File: src/rtl/adc_serial_sampler_pkg.sv
`timescale 1ns/1ps
`default_nettype none
// ============================================================================
// Module   : adc_pkg
// Purpose  : Shared types and default parameter values for the multi-channel
//            serial-ADC capture engine (adc_serial_sampler and adc_lane).
// Contents : state_t       - capture FSM state encoding
//            c_DEF_*       - default parameter values
//            cnt_width()   - counter width helper (never returns 0)
// Revision : 1.0  initial release
// ============================================================================
package adc_pkg;

    typedef enum logic [1:0] {
        IDLE  = 2'd0,
        FRAME = 2'd1,
        QUIET = 2'd2
    } state_t;

    localparam int c_DEF_CLK_DIV    = 2;
    localparam int c_DEF_FRAME_BITS = 16;
    localparam int c_DEF_DATA_BITS  = 12;
    localparam int c_DEF_NUM_CH     = 2;
    localparam int c_DEF_QUIET_CYC  = 4;
    localparam int c_DEF_AVG_LOG2   = 0;

    // Bits needed for a counter that takes n_values distinct values
    // (0 .. n_values-1). Clamped to 1 so single-value counters still
    // elaborate as a real register.
    function automatic int cnt_width(input int n_values);
        return (n_values <= 2) ? 1 : $clog2(n_values);
    endfunction

endpackage
`default_nettype wire

File: src/rtl/adc_serial_sampler_if.sv
`timescale 1ns/1ps
`default_nettype none
// ============================================================================
// Module   : adc_serial_sampler_if
// Purpose  : Result handshake bundle between the capture engine and its
//            consumer (formatter, logger).
// Signals  : sample_data   result word, channel i at [i*DATA_BITS +: DATA_BITS]
//            sample_valid  result available (producer -> consumer)
//            sample_ready  consumer accepts (consumer -> producer)
// Modports : master = producer side, slave = consumer side
// Revision : 1.0  initial release
// ============================================================================
interface adc_serial_sampler_if #(
    parameter int DATA_W = 24
);
    logic [DATA_W-1:0] sample_data;
    logic              sample_valid;
    logic              sample_ready;

    modport master (
        output sample_data,
        output sample_valid,
        input  sample_ready
    );

    modport slave (
        input  sample_data,
        input  sample_valid,
        output sample_ready
    );
endinterface
`default_nettype wire

File: src/rtl/adc_serial_sampler_lane.sv
`timescale 1ns/1ps
`default_nettype none
// ============================================================================
// Module   : adc_lane
// Purpose  : One ADC channel: MSB-first frame shift register, unsigned
//            averaging accumulator and truncated result register.
// Ports    : clk, rst_n      clock, asynchronous active-low reset
//            i_sdata         serial data bit from this channel's ADC
//            i_shift         shift i_sdata in (sclk rising edge)
//            i_frame_end     last cycle of the frame: accumulate
//            i_group_done    this frame completes the averaging group
//            o_result        averaged result of the last completed group
// Revision : 1.0  initial release
// ============================================================================
module adc_lane
    import adc_pkg::*;
#(
    parameter int FRAME_BITS = c_DEF_FRAME_BITS,
    parameter int DATA_BITS  = c_DEF_DATA_BITS,
    parameter int AVG_LOG2   = c_DEF_AVG_LOG2
)(
    input  logic                 clk,
    input  logic                 rst_n,
    input  logic                 i_sdata,
    input  logic                 i_shift,
    input  logic                 i_frame_end,
    input  logic                 i_group_done,
    output logic [DATA_BITS-1:0] o_result
);

    localparam int c_ACC_W = DATA_BITS + AVG_LOG2;

    logic [FRAME_BITS-1:0] r_shift;
    logic [c_ACC_W-1:0]    r_acc;
    logic [DATA_BITS-1:0]  r_result;
    logic [c_ACC_W-1:0]    w_sum;
    logic [DATA_BITS-1:0]  w_avg;

    // The accumulator is wide enough for 2^AVG_LOG2 full-scale samples,
    // so this sum cannot overflow within a group.
    assign w_sum = r_acc + c_ACC_W'(r_shift[DATA_BITS-1:0]);
    assign w_avg = DATA_BITS'(w_sum >> AVG_LOG2);

    always_ff @(posedge clk or negedge rst_n) begin
        if (!rst_n) begin
            r_shift <= '0;
        end else if (i_shift) begin
            r_shift <= (r_shift << 1) | FRAME_BITS'(i_sdata);
        end
    end

    always_ff @(posedge clk or negedge rst_n) begin
        if (!rst_n) begin
            r_acc    <= '0;
            r_result <= '0;
        end else if (i_frame_end) begin
            if (i_group_done) begin
                r_result <= w_avg;
                r_acc    <= '0;
            end else begin
                r_acc    <= w_sum;
            end
        end
    end

    assign o_result = r_result;

endmodule
`default_nettype wire

File: src/rtl/adc_serial_sampler.sv
`timescale 1ns/1ps
`default_nettype none
// ============================================================================
// Module   : adc_serial_sampler
// Purpose  : Drives a shared sclk/cs pair to NUM_CH serial ADCs, deserialises
//            one frame per conversion, optionally averages 2^AVG_LOG2
//            conversions and offers the result over a valid/ready handshake.
// Ports    : clk, rst_n      clock, asynchronous active-low reset
//            sdata[NUM_CH]   serial data, bit i from ADC i
//            mode_cont       1 = continuous conversions, 0 = single-shot
//            start           single-shot trigger (IDLE and mode_cont=0 only)
//            sclk, cs        ADC serial clock (idles high), chip select (low)
//            smp             result handshake (master side)
//            overrun         sticky: a result was dropped
//            clr_ovr         synchronous clear of overrun
//            busy            FSM not in IDLE
// Revision : 1.0  initial release
// ============================================================================
module adc_serial_sampler
    import adc_pkg::*;
#(
    parameter int CLK_DIV    = c_DEF_CLK_DIV,
    parameter int FRAME_BITS = c_DEF_FRAME_BITS,
    parameter int DATA_BITS  = c_DEF_DATA_BITS,
    parameter int NUM_CH     = c_DEF_NUM_CH,
    parameter int QUIET_CYC  = c_DEF_QUIET_CYC,
    parameter int AVG_LOG2   = c_DEF_AVG_LOG2
)(
    input  logic               clk,
    input  logic               rst_n,
    input  logic [NUM_CH-1:0]  sdata,
    input  logic               mode_cont,
    input  logic               start,
    output logic               sclk,
    output logic               cs,
    adc_serial_sampler_if.master smp,
    output logic               overrun,
    input  logic               clr_ovr,
    output logic               busy
);

    // A frame is 2*FRAME_BITS+1 sclk half-periods: one leading high half,
    // then FRAME_BITS low/high pairs. The last high half doubles as the
    // hold time between the final rising edge and cs rising.
    localparam int c_LAST_HALF = 2 * FRAME_BITS;
    localparam int c_DIV_W     = cnt_width(CLK_DIV);
    localparam int c_HALF_W    = cnt_width(c_LAST_HALF + 1);
    localparam int c_Q_W       = cnt_width(QUIET_CYC);
    localparam int c_AVG_W     = AVG_LOG2 + 1;
    localparam int c_RES_W     = NUM_CH * DATA_BITS;

    state_t                r_state;
    state_t                w_next;
    logic [c_DIV_W-1:0]    r_div;
    logic [c_HALF_W-1:0]   r_half;
    logic [c_Q_W-1:0]      r_quiet;
    logic [c_AVG_W-1:0]    r_avg_cnt;
    logic                  r_sclk;
    logic                  r_cs;
    logic                  r_res_stb;
    logic                  r_valid;
    logic [c_RES_W-1:0]    r_data;
    logic                  r_ovr;

    logic                  w_div_wrap;
    logic                  w_frame_end;
    logic                  w_quiet_end;
    logic                  w_rise;
    logic                  w_fall;
    logic                  w_group_done;
    logic                  w_avg_pending;
    logic                  w_enter_frame;
    logic [c_RES_W-1:0]    w_results;

    // ------------------------------------------------------------------
    // Timing strobes derived from the divider and half-period counters
    // ------------------------------------------------------------------
    assign w_div_wrap    = (r_div == c_DIV_W'(CLK_DIV - 1));
    assign w_frame_end   = (r_state == FRAME) && w_div_wrap &&
                           (r_half == c_HALF_W'(c_LAST_HALF));
    assign w_quiet_end   = (r_state == QUIET) &&
                           (r_quiet == c_Q_W'(QUIET_CYC - 1));
    // Leaving an odd (low) half means sclk rises; leaving an even half
    // other than the last one means sclk falls.
    assign w_rise        = (r_state == FRAME) && w_div_wrap && !w_frame_end &&  r_half[0];
    assign w_fall        = (r_state == FRAME) && w_div_wrap && !w_frame_end && !r_half[0];
    assign w_group_done  = w_frame_end &&
                           (r_avg_cnt == c_AVG_W'((1 << AVG_LOG2) - 1));
    assign w_avg_pending = (r_avg_cnt != '0);
    assign w_enter_frame = (w_next == FRAME) && (r_state != FRAME);

    // ------------------------------------------------------------------
    // FSM
    // ------------------------------------------------------------------
    always_ff @(posedge clk or negedge rst_n) begin
        if (!rst_n) begin
            r_state <= IDLE;
        end else begin
            r_state <= w_next;
        end
    end

    always_comb begin
        w_next = r_state;
        case (r_state)
            IDLE: begin
                if (mode_cont || start) begin
                    w_next = FRAME;
                end
            end
            FRAME: begin
                if (w_frame_end) begin
                    w_next = QUIET;
                end
            end
            QUIET: begin
                // An unfinished averaging group always runs to completion,
                // even after mode_cont drops.
                if (w_quiet_end) begin
                    w_next = (mode_cont || w_avg_pending) ? FRAME : IDLE;
                end
            end
            default: begin
                w_next = IDLE;
            end
        endcase
    end

    // ------------------------------------------------------------------
    // Clock divider, half-period and quiet counters
    // ------------------------------------------------------------------
    always_ff @(posedge clk or negedge rst_n) begin
        if (!rst_n) begin
            r_div  <= '0;
            r_half <= '0;
        end else if (w_enter_frame) begin
            r_div  <= '0;
            r_half <= '0;
        end else if (r_state == FRAME) begin
            if (w_div_wrap) begin
                r_div  <= '0;
                r_half <= r_half + 1'b1;
            end else begin
                r_div  <= r_div + 1'b1;
            end
        end
    end

    always_ff @(posedge clk or negedge rst_n) begin
        if (!rst_n) begin
            r_quiet <= '0;
        end else if (r_state != QUIET) begin
            r_quiet <= '0;
        end else begin
            r_quiet <= r_quiet + 1'b1;
        end
    end

    // ------------------------------------------------------------------
    // ADC pins
    // ------------------------------------------------------------------
    always_ff @(posedge clk or negedge rst_n) begin
        if (!rst_n) begin
            r_cs   <= 1'b1;
            r_sclk <= 1'b1;
        end else begin
            if (w_enter_frame) begin
                r_cs <= 1'b0;
            end else if (w_frame_end) begin
                r_cs <= 1'b1;
            end

            if (w_fall) begin
                r_sclk <= 1'b0;
            end else if (w_rise || w_enter_frame || w_frame_end) begin
                r_sclk <= 1'b1;
            end
        end
    end

    assign sclk = r_sclk;
    assign cs   = r_cs;
    assign busy = (r_state != IDLE);

    // ------------------------------------------------------------------
    // Averaging counter; r_res_stb marks the cycle after a group completes,
    // when the lane result registers hold the fresh average.
    // ------------------------------------------------------------------
    always_ff @(posedge clk or negedge rst_n) begin
        if (!rst_n) begin
            r_avg_cnt <= '0;
            r_res_stb <= 1'b0;
        end else begin
            r_res_stb <= w_group_done;
            if (w_group_done) begin
                r_avg_cnt <= '0;
            end else if (w_frame_end) begin
                r_avg_cnt <= r_avg_cnt + 1'b1;
            end
        end
    end

    // ------------------------------------------------------------------
    // Per-channel lanes
    // ------------------------------------------------------------------
    for (genvar gi = 0; gi < NUM_CH; gi++) begin : g_lane
        adc_lane #(
            .FRAME_BITS (FRAME_BITS),
            .DATA_BITS  (DATA_BITS),
            .AVG_LOG2   (AVG_LOG2)
        ) u_lane (
            .clk          (clk),
            .rst_n        (rst_n),
            .i_sdata      (sdata[gi]),
            .i_shift      (w_rise),
            .i_frame_end  (w_frame_end),
            .i_group_done (w_group_done),
            .o_result     (w_results[gi*DATA_BITS +: DATA_BITS])
        );
    end

    // ------------------------------------------------------------------
    // Output handshake register. A new result replaces the held one only
    // if the held one is consumed in the same cycle; otherwise it is
    // dropped and overrun latches (set beats clear).
    // ------------------------------------------------------------------
    always_ff @(posedge clk or negedge rst_n) begin
        if (!rst_n) begin
            r_valid <= 1'b0;
            r_data  <= '0;
        end else if (r_res_stb && (!r_valid || smp.sample_ready)) begin
            r_valid <= 1'b1;
            r_data  <= w_results;
        end else if (r_valid && smp.sample_ready) begin
            r_valid <= 1'b0;
        end
    end

    always_ff @(posedge clk or negedge rst_n) begin
        if (!rst_n) begin
            r_ovr <= 1'b0;
        end else if (r_res_stb && r_valid && !smp.sample_ready) begin
            r_ovr <= 1'b1;
        end else if (clr_ovr) begin
            r_ovr <= 1'b0;
        end
    end

    assign smp.sample_valid = r_valid;
    assign smp.sample_data  = r_data;
    assign overrun          = r_ovr;

endmodule
`default_nettype wire

File: src/flat_wrapper.sv
// flat-port wrapper written by rule: the top's interface ports become plain ports
module adc_serial_sampler_flat import adc_pkg::*;
#(
    parameter int CLK_DIV    = c_DEF_CLK_DIV,
    parameter int FRAME_BITS = c_DEF_FRAME_BITS,
    parameter int DATA_BITS  = c_DEF_DATA_BITS,
    parameter int NUM_CH     = c_DEF_NUM_CH,
    parameter int QUIET_CYC  = c_DEF_QUIET_CYC,
    parameter int AVG_LOG2   = c_DEF_AVG_LOG2
)
  (clk, rst_n, sdata, mode_cont, start, sclk, cs, overrun, clr_ovr, busy, smp_sample_data, smp_sample_valid, smp_sample_ready);
  adc_serial_sampler_if #(.DATA_W(24)) smp_i ();
  input  logic clk;
  input  logic rst_n;
  input  logic [NUM_CH-1:0] sdata;
  input  logic mode_cont;
  input  logic start;
  output logic sclk;
  output logic cs;
  output logic overrun;
  input  logic clr_ovr;
  output logic busy;
  output wire logic [$bits(smp_i.sample_data)-1:0] smp_sample_data;
  output wire logic [$bits(smp_i.sample_valid)-1:0] smp_sample_valid;
  input wire logic [$bits(smp_i.sample_ready)-1:0] smp_sample_ready;
  assign smp_sample_data = smp_i.sample_data;
  assign smp_sample_valid = smp_i.sample_valid;
  assign smp_i.sample_ready = smp_sample_ready;
  adc_serial_sampler #(.CLK_DIV(CLK_DIV), .FRAME_BITS(FRAME_BITS), .DATA_BITS(DATA_BITS), .NUM_CH(NUM_CH), .QUIET_CYC(QUIET_CYC), .AVG_LOG2(AVG_LOG2)) u_core (.clk(clk), .rst_n(rst_n), .sdata(sdata), .mode_cont(mode_cont), .start(start), .sclk(sclk), .cs(cs), .smp(smp_i), .overrun(overrun), .clr_ovr(clr_ovr), .busy(busy));
endmodule
File: config.mk
export PLATFORM = ihp-sg13g2
export DESIGN_NAME = adc_serial_sampler_flat
export DESIGN_NICKNAME = d
export VERILOG_FILES = /design/src/rtl/adc_serial_sampler_pkg.sv /design/src/rtl/adc_serial_sampler_if.sv /design/src/rtl/adc_serial_sampler_lane.sv /design/src/rtl/adc_serial_sampler.sv /design/src/flat_wrapper.sv
export SDC_FILE = /design/constraint.sdc
export NUM_CORES = 1
export LEC_CHECK = 0
export BUFFER_PORTS_ARGS = -buffer_cell sg13g2_buf_2
export CAP_MARGIN = 20
export CORE_ASPECT_RATIO = 0.75
export CORE_MARGIN = 20
export CORE_UTILIZATION = 40
export CTS_CLUSTER_DIAMETER = 80
export CTS_CLUSTER_SIZE = 7
export DETAILED_ROUTE_END_ITERATION = 12
export PLACE_DENSITY = 0.65
export SLEW_MARGIN = 20
export SYNTH_ARGS = -nofsm -noshare
export SYNTH_HDL_FRONTEND = slang
export SYNTH_SLANG_ARGS = --single-unit
File: constraint.sdc
create_clock -name clk -period 1.8 [get_ports clk]
set_clock_uncertainty 0.1 [all_clocks]
set_input_delay 0.27 -clock clk [delete_from_list [all_inputs] [get_ports clk]]
set_output_delay 0.27 -clock clk [all_outputs]
set_load 0.01 [all_outputs]
==> results.json, run 1 <==
{
  "synth_top_area_share_pct": 51.5,
  "violations": "max-fanout violations, negative setup slack",
  "synth_compound_area_share_pct": 12.0,
  "path_max_fanout": 7,
  "drc": 0,
  "max_slew_margin_pct": 85.5,
  "place_worst_setup_slack_ns": -0.0315,
  "grt_overflow": 0,
  "setup_viol": 5,
  "peakVddDrop_mv": 11.1,
  "cts_tree": "done",
  "dr.pass1.iters": 4,
  "critPathMaxStageDelay_ns": 0.21,
  "wl_mm": 18.8,
  "grt_start_max_net_pins": 17,
  "clock.fmax_ghz": 0.530,
  "antenna_found_initial": 0,
  "cts-buffers-inserted": 49,
  "track_usage_pct": 5.96,
  "dr_wl_metal3_mm": 8.56,
  "end_kind": "flop",
  "h-tree-depth": 5,
  "netlist_top_cells_area": "dfrbpq_1, mux2_1, a21o_1, o21ai_1, xor2_1",
  "drive_gt1_share_pct": 18.9,
  "die_w_um": 229,
  "synth-seq-area-share_pct": 51.5,
  "synth_comb_area_leader": "simple AND/OR/NAND/NOR gates",
  "worstPathRequired_ns": 1.95,
  "synth_top_area_cell": "dfrbpq_1",
  "r2r-start": "u_core.g_lane[0].u_lane.r_acc[4]",
  "routabilityCongestion": 0.477,
  "dr_wl_metal4_um": 228,
  "rsz0062_at_grt": "true",
  "finalHoldViolCount": 0,
  "num_antenna_cells": 0,
  "worstSkewPairLatency_ns": 0.37,
  "nets": 719,
  "yosys-mux-area-fraction_pct": 8.14,
  "die_h_um": 182,
  "wl_per_cell_um": 26.0,
  "ios": 37,
  "worst-path-buf-inv": 4,
  "port_buffers": 36,
  "synth_seq_cells": 113,
  "hpwl_mm": 13.1,
  "vias": 4416,
  "drtIter0Drc": 118,
  "ys_warn_count": 1,
  "slew_viol_final": 0,
  "syn_area_per_cell_sq_um": 18.5,
  "hold_end": "u_core.g_lane[0].u_lane.r_shift[0]",
  "fin_ws_ns": -0.0855,
  "hp-start": "sdata[0]",
  "core_sq_mm": 0.0257,
  "initial_core_util_pct": 41.9,
  "final.min_clock_period_ns": 1.89,
  "crit_slowest_cell": "dfrbpq_2",
  "reg2reg_to": "u_core.g_lane[0].u_lane.r_acc[10]",
  "wl_metal2_mm": 10.0,
  "period_share_pct": 105,
  "power.leakage_nw": 893,
  "ff2ff_path_depth": 12,
  "ant_nets": 0,
  "tap_cells": 0,
  "syn_nets": 589,
  "via_per_inst": 6.10,
  "place_inst": 635,
  "maxCapViolations": 0,
  "first_global_vias": 4544,
  "clock-sinks": 113,
  "yosys.area_share.simple_pct": 14.7,
  "finalNonFillerCells": 724,
  "power_density_mw_per_mm2": 730,
  "arrival_ns": 2.04,
  "root_buffer": "buf_8",
  "hp-class": "in2reg",
  "setup-tns-final_ns": -0.197,
  "worst_slew_pin_slew_ns": 0.363,
  "status": "finished, violations left",
  "synthCells": 581,
  "path_class": "reg2reg",
  "syn_area_sq_mm": 0.0107,
  "synthDistinctLibCells": 33,
  "die-area_sq_mm": 0.0417,
  "cts_buffer_depth": 3,
  "r2r_slack_ns": -0.09,
  "path_cells": "buf_2, nand2_1, a221oi_1, buf_2, nor4_2, nor4_2, buf_1, a21o_1, nand4_1, buf_2, a21o_1, a21o_1",
  "clk_pin_slew_ns": 0.02,
  "drv_fanout": 1,
  "fill_cells": 1418,
  "synth_xor_area_share_pct": 6.75,
  "hold_path_depth": 2,
  "cpLargestDelayFamily": "compound AO/OA/AOI/OAI gates",
  "startpoint_type": "flop",
  "rows": 36,
  "grt_pass1_wl_mm": 29.2,
  "area_growth_pct": 20.1
}
-- cells by family (layout without fill, tap and decap cells) --
kind of cell | after synthesis | after routing
flops | 113 | 113
mux | 48 | 48
buf+inv | 74 | 217
xor+xnor | 50 | 50
simple gates | 174 | 174
compound gates | 122 | 122
-- registers in the layout, summed over array words and instances, names as in the netlist --
| name | cells |
|---|---|
| u_core.cs | 1 |
| u_core.g_lane.u_lane.o_result | 24 |
| u_core.g_lane.u_lane.r_acc | 24 |
| u_core.g_lane.u_lane.r_shift | 24 |
| u_core.overrun | 1 |
| u_core.r_avg_cnt | 1 |
| u_core.r_div | 1 |
| u_core.r_half | 6 |
| u_core.r_quiet | 2 |
| u_core.r_res_stb | 1 |
| u_core.r_state | 2 |
| u_core.sclk | 1 |
| u_core.smp.sample_data | 24 |
| u_core.smp.sample_valid | 1 |
-- worst max-delay path by stage --
stage,start,end,slack [ns],cells past startpoint
global placement,u_core.g_lane[0].u_lane.r_acc[2],u_core.g_lane[0].u_lane.o_result[11],0.04,10
global route,u_core.g_lane[0].u_lane.r_acc[4],u_core.g_lane[0].u_lane.o_result[11],-0.14,11
detailed placement,u_core.g_lane[0].u_lane.r_acc[4],u_core.g_lane[0].u_lane.o_result[11],-0.03,10
finish,u_core.g_lane[0].u_lane.r_acc[4],u_core.g_lane[0].u_lane.r_acc[10],-0.09,12
CTS,u_core.g_lane[1].u_lane.r_shift[1],u_core.g_lane[1].u_lane.o_result[6],0.006,9
floorplan,u_core.g_lane[0].u_lane.r_shift[0],u_core.g_lane[0].u_lane.r_acc[10],0.004,12
-- layer usage --
layer   vias to the layer above  track usage [%]  part of all wire (%)
Metal3                       51             10.0                    46
Metal4                        0                0                   1.2
Metal5                        -                0                     0
Metal1                     2348                -                     -
Metal2                     2017             14.2                    53
-- placed cells by master, fill, tap and decap left out --
master,netlist,routed
nand2_1,47,47
buf_1,26,78
nor2b_1,5,5
buf_16,1,16
nand4_1,10,10
o21ai_1,52,52
nand3_1,6,6
xor2_1,32,32
or2_2,4,4
dlygate4sd3_1,0,2
nor3_1,22,21
buf_8,5,35
a21o_1,39,38
and3_1,3,3
nor2_2,1,2
nand2b_1,8,8
inv_1,17,32
or2_1,11,11
nor3_2,0,1
mux2_1,46,46
or3_1,5,5
nor2_1,28,27
a221oi_1,5,5
xnor2_1,18,18
mux2_2,2,2
nand3b_1,2,2
buf_4,12,2
and2_1,11,11
a21oi_1,18,16
a21oi_2,0,2
dfrbpq_1,113,99
buf_2,13,52
and4_1,4,4
dfrbpq_2,0,14
a21o_2,0,1
nor4_1,3,1
a22oi_1,8,8
nor4_2,4,6
-- through the flow --
stage                     hold slack (ns)  util (%)  area, sq um  total power [mW]
after floorplan                     0.154         -        10700              5.37
after detailed placement            0.175      42.9        11000              5.64
after global placement              0.165      42.9        11000              5.58
final                              0.0327      50.3        12900              9.42
after CTS                         0.00336      49.3        12700              9.36
after global routing               0.0129      50.3        12900              9.76
-- Yosys cell counts --
| cell | number |
|---|---|
| nand4_1 | 10 |
| buf_2 | 13 |
| mux2_2 | 2 |
| xor2_1 | 32 |
| or3_1 | 5 |
| nor4_2 | 4 |
| a21o_1 | 39 |
| nor4_1 | 3 |
| or2_1 | 11 |
| nor2b_1 | 5 |
| nor2_1 | 28 |
| a22oi_1 | 8 |
| buf_8 | 5 |
| buf_1 | 26 |
| buf_16 | 1 |
| xnor2_1 | 18 |
| a21oi_1 | 18 |
| a221oi_1 | 5 |
| and3_1 | 3 |
| nor2_2 | 1 |
| nand3b_1 | 2 |
| and2_1 | 11 |
| and4_1 | 4 |
| nand2_1 | 47 |
| buf_4 | 12 |
| dfrbpq_1 | 113 |
| nor3_1 | 22 |
| nand2b_1 | 8 |
| o21ai_1 | 52 |
| nand3_1 | 6 |
| or2_2 | 4 |
| mux2_1 | 46 |
| inv_1 | 17 |
-- area by class of cell --
cell class                      count  area (sq um)  share of cell area (%)
Inverter                           17          92.5                   0.717
Clock inverter                     15          81.6                   0.633
Multi-Input combinational cell    394          4520                    35.0
Clock buffer                       49          1500                    11.7
Timing Repair Buffer              136          1150                    8.89
Sequential cell                   113          5560                    43.1
-- what timing repair did --
item / in CTS / in global routing
resized for setup: 3 / 22
setup buffers: 1 / 22
endpoints found under the hold margin: 2 / 0
pin swaps: 2 / 33
hold buffers: 2 / 0
endpoints found under the setup margin: 4 / 18
-- power breakdown --
group | internal, mW | switching [mW] | total, mW
logic | 0.763 | 0.742 | 1.51
clock network | 2.65 | 1.04 | 3.69
registers | 3.97 | 0.248 | 4.22
total | 7.39 | 2.03 | 9.42
Note: power is estimated with default switching activity, not from simulation.
==> inputs of run 2 (changes only) <==
--- a/config.mk
+++ b/config.mk
@@ -7,13 +7,15 @@
 export LEC_CHECK = 0
 export BUFFER_PORTS_ARGS = -buffer_cell sg13g2_buf_2
 export CAP_MARGIN = 20
+export CELL_PAD_IN_SITES_DETAIL_PLACEMENT = 0
+export CELL_PAD_IN_SITES_GLOBAL_PLACEMENT = 1
 export CORE_ASPECT_RATIO = 0.75
 export CORE_MARGIN = 20
 export CORE_UTILIZATION = 40
 export CTS_CLUSTER_DIAMETER = 80
 export CTS_CLUSTER_SIZE = 7
 export DETAILED_ROUTE_END_ITERATION = 12
-export PLACE_DENSITY = 0.65
+export PLACE_DENSITY = 0.75
 export SLEW_MARGIN = 20
 export SYNTH_ARGS = -nofsm -noshare
 export SYNTH_HDL_FRONTEND = slang
==> results.json, run 2 (same netlist as run 1, synthesis figures left out) <==
{
  "status": "finished, violations left",
  "violations": "max-fanout violations, negative setup slack",
  "drc": 0,
  "ios": 37,
  "end_kind": "flop",
  "root_buffer": "buf_8",
  "cts_buffer_depth": 3,
  "cpLargestDelayFamily": "simple AND/OR/NAND/NOR gates",
  "drive_gt1_share_pct": 19.4,
  "path_class": "reg2reg",
  "wl_mm": 18.1,
  "seqCellArea_sq_mm": 0.00556,
  "cts-buffers-inserted": 49,
  "grt_overflow": 0,
  "maxCapViolations": 0,
  "critPathMaxStageDelay_ns": 0.18,
  "area_growth_pct": 20.1,
  "finalNonFillerCells": 722,
  "final_common_cell": "dfrbpq_1",
  "worstSkewPairLatency_ns": 0.37,
  "grt_start_max_net_pins": 17,
  "peakVddDrop_mv": 15.0,
  "h-tree-depth": 5,
  "vias": 4485,
  "first_global_vias": 4761,
  "via_per_inst": 6.21,
  "max_slew_margin_pct": 86.2,
  "cts_tree": "done",
  "die_h_um": 182,
  "fin_ws_ns": -0.0197,
  "hold_path_depth": 3,
  "arrival_ns": 1.96,
  "power_density_mw_per_mm2": 725,
  "crit_slowest_cell": "dfrbpq_1",
  "final_cell_mix": "dfrbpq_1, buf_1, buf_2",
  "whs_ns": 0.0411,
  "startpoint_type": "flop",
  "rsz0062_at_grt": "true",
  "utilization_pct": 50.3,
  "ant_nets": 0,
  "hpwl_mm": 12.8,
  "postLayoutCellArea_sq_mm": 0.0129,
  "antenna_found_initial": 0,
  "worst-path-buf-inv": 4,
  "worst_slew_pin_slew_ns": 0.346,
  "worstPathRequired_ns": 1.95,
  "hp-class": "in2reg",
  "power.leakage_nw": 889,
  "clock-sinks": 113,
  "num_antenna_cells": 0,
  "die-area_sq_mm": 0.0417,
  "multi_input_area_sq_mm": 0.00453,
  "core_sq_mm": 0.0257,
  "placed_cell_area_sq_mm": 0.0111,
  "setup-tns-final_ns": -0.0197,
  "tap_cells": 0,
  "rows": 36,
  "crit_cells": 13,
  "drtIter0Drc": 162,
  "wl_per_cell_um": 25.1,
  "path_max_fanout": 5,
  "clock.fmax_ghz": 0.550,
  "path_cells": "a22oi_1, or2_1, a221oi_1, buf_4, nor4_2, nor4_2, buf_2, buf_1, nand4_1, nand4_1, buf_2, a21o_1, a21o_1",
  "slew_viol_final": 0,
  "setup_viol": 1,
  "period_share_pct": 101,
  "final.min_clock_period_ns": 1.82,
  "routabilityCongestion": 0.473,
  "track_usage_pct": 5.88,
  "port_buffers": 36,
  "finalHoldViolCount": 0,
  "clk_pin_slew_ns": 0.02,
  "fill_cells": 1445,
  "grt_pass1_wl_mm": 29.2,
  "nets": 717,
  "ff2ff_path_depth": 13,
  "die_w_um": 229,
  "initial_core_util_pct": 41.9,
  "drv_fanout": 1,
  "dr.pass1.iters": 4,
  "place_inst": 639
}
[run 2: changes by cell type in the layout (fill, tap and decap cells not counted), moves of 2 or more]
cell      change
dfrbpq_1      +3
nand2_1       -2
buf_1         -6
buf_2         +2
buf_4         +2
dfrbpq_2      -3
nand2_2       +2
[run 2: path summary, 6_finish.rpt]
check	start	endpoint	slack, ns
hold / removal	smp_sample_ready	u_core.smp.sample_valid	0.04
max in group asynchronous	rst_n	u_core.r_half[1]	1.10
min in group asynchronous	rst_n	u_core.smp.sample_data[3]	0.12
hold reg to reg	u_core.r_quiet[0]	u_core.r_quiet[0]	0.18
setup reg to reg	u_core.g_lane[0].u_lane.r_acc[0]	u_core.g_lane[0].u_lane.r_acc[10]	-0.02
setup / recovery	u_core.g_lane[0].u_lane.r_acc[0]	u_core.g_lane[0].u_lane.r_acc[10]	-0.02
[run 2: power breakdown]
part	switching [mW]	internal, mW
combinational	0.700	0.752
clock	1.03	2.65
sequential	0.257	3.97
[run 2: worst register-to-register path, stage delays in order (launching register included)]
cell	delay (ns)
dfrbpq_1	0.18
a22oi_1	0.07
or2_1	0.14
a221oi_1	0.17
buf_4	0.16
nor4_2	0.04
nor4_2	0.18
buf_2	0.12
buf_1	0.07
nand4_1	0.12
nand4_1	0.06
buf_2	0.09
a21o_1	0.10
a21o_1	0.09
[run 2: routing by layer]
metal	vias to the layer above	part of all wire [%]	global-route usage [%]	wire (um)
Metal5	-	0.12	0	21
Metal4	5	2.2	0.0417	403
Metal3	92	47	10.3	8450
Metal2	2039	51	13.4	9240
Metal1	2349	-	-	-
[run 2: stage by stage]
stage	total power, mW	worst slack, ns
CTS	9.34	0.00790
detailed placement	5.63	-0.0233
floorplan	5.37	0.00353
global route	9.73	-0.150
global placement	5.59	0.0166
finish	9.36	-0.0197
[run 2: area by class of cell]
class / count / area share (%)
flip-flops and latches: 113 / 43.0
multi-input cells: 394 / 35.1
clock buffers: 49 / 11.7
repair buffers: 134 / 8.85
inverters: 17 / 0.731
clock inverters: 15 / 0.632
[run 2: timing repair]
item                                    in CTS  in global routing
hold endpoints to repair                     2                  1
endpoints found under the setup margin       3                 17
gates resized for setup                      0                 23
pin swaps                                    3                 27
hold buffers                                 2                  1
setup buffers                                4                 14
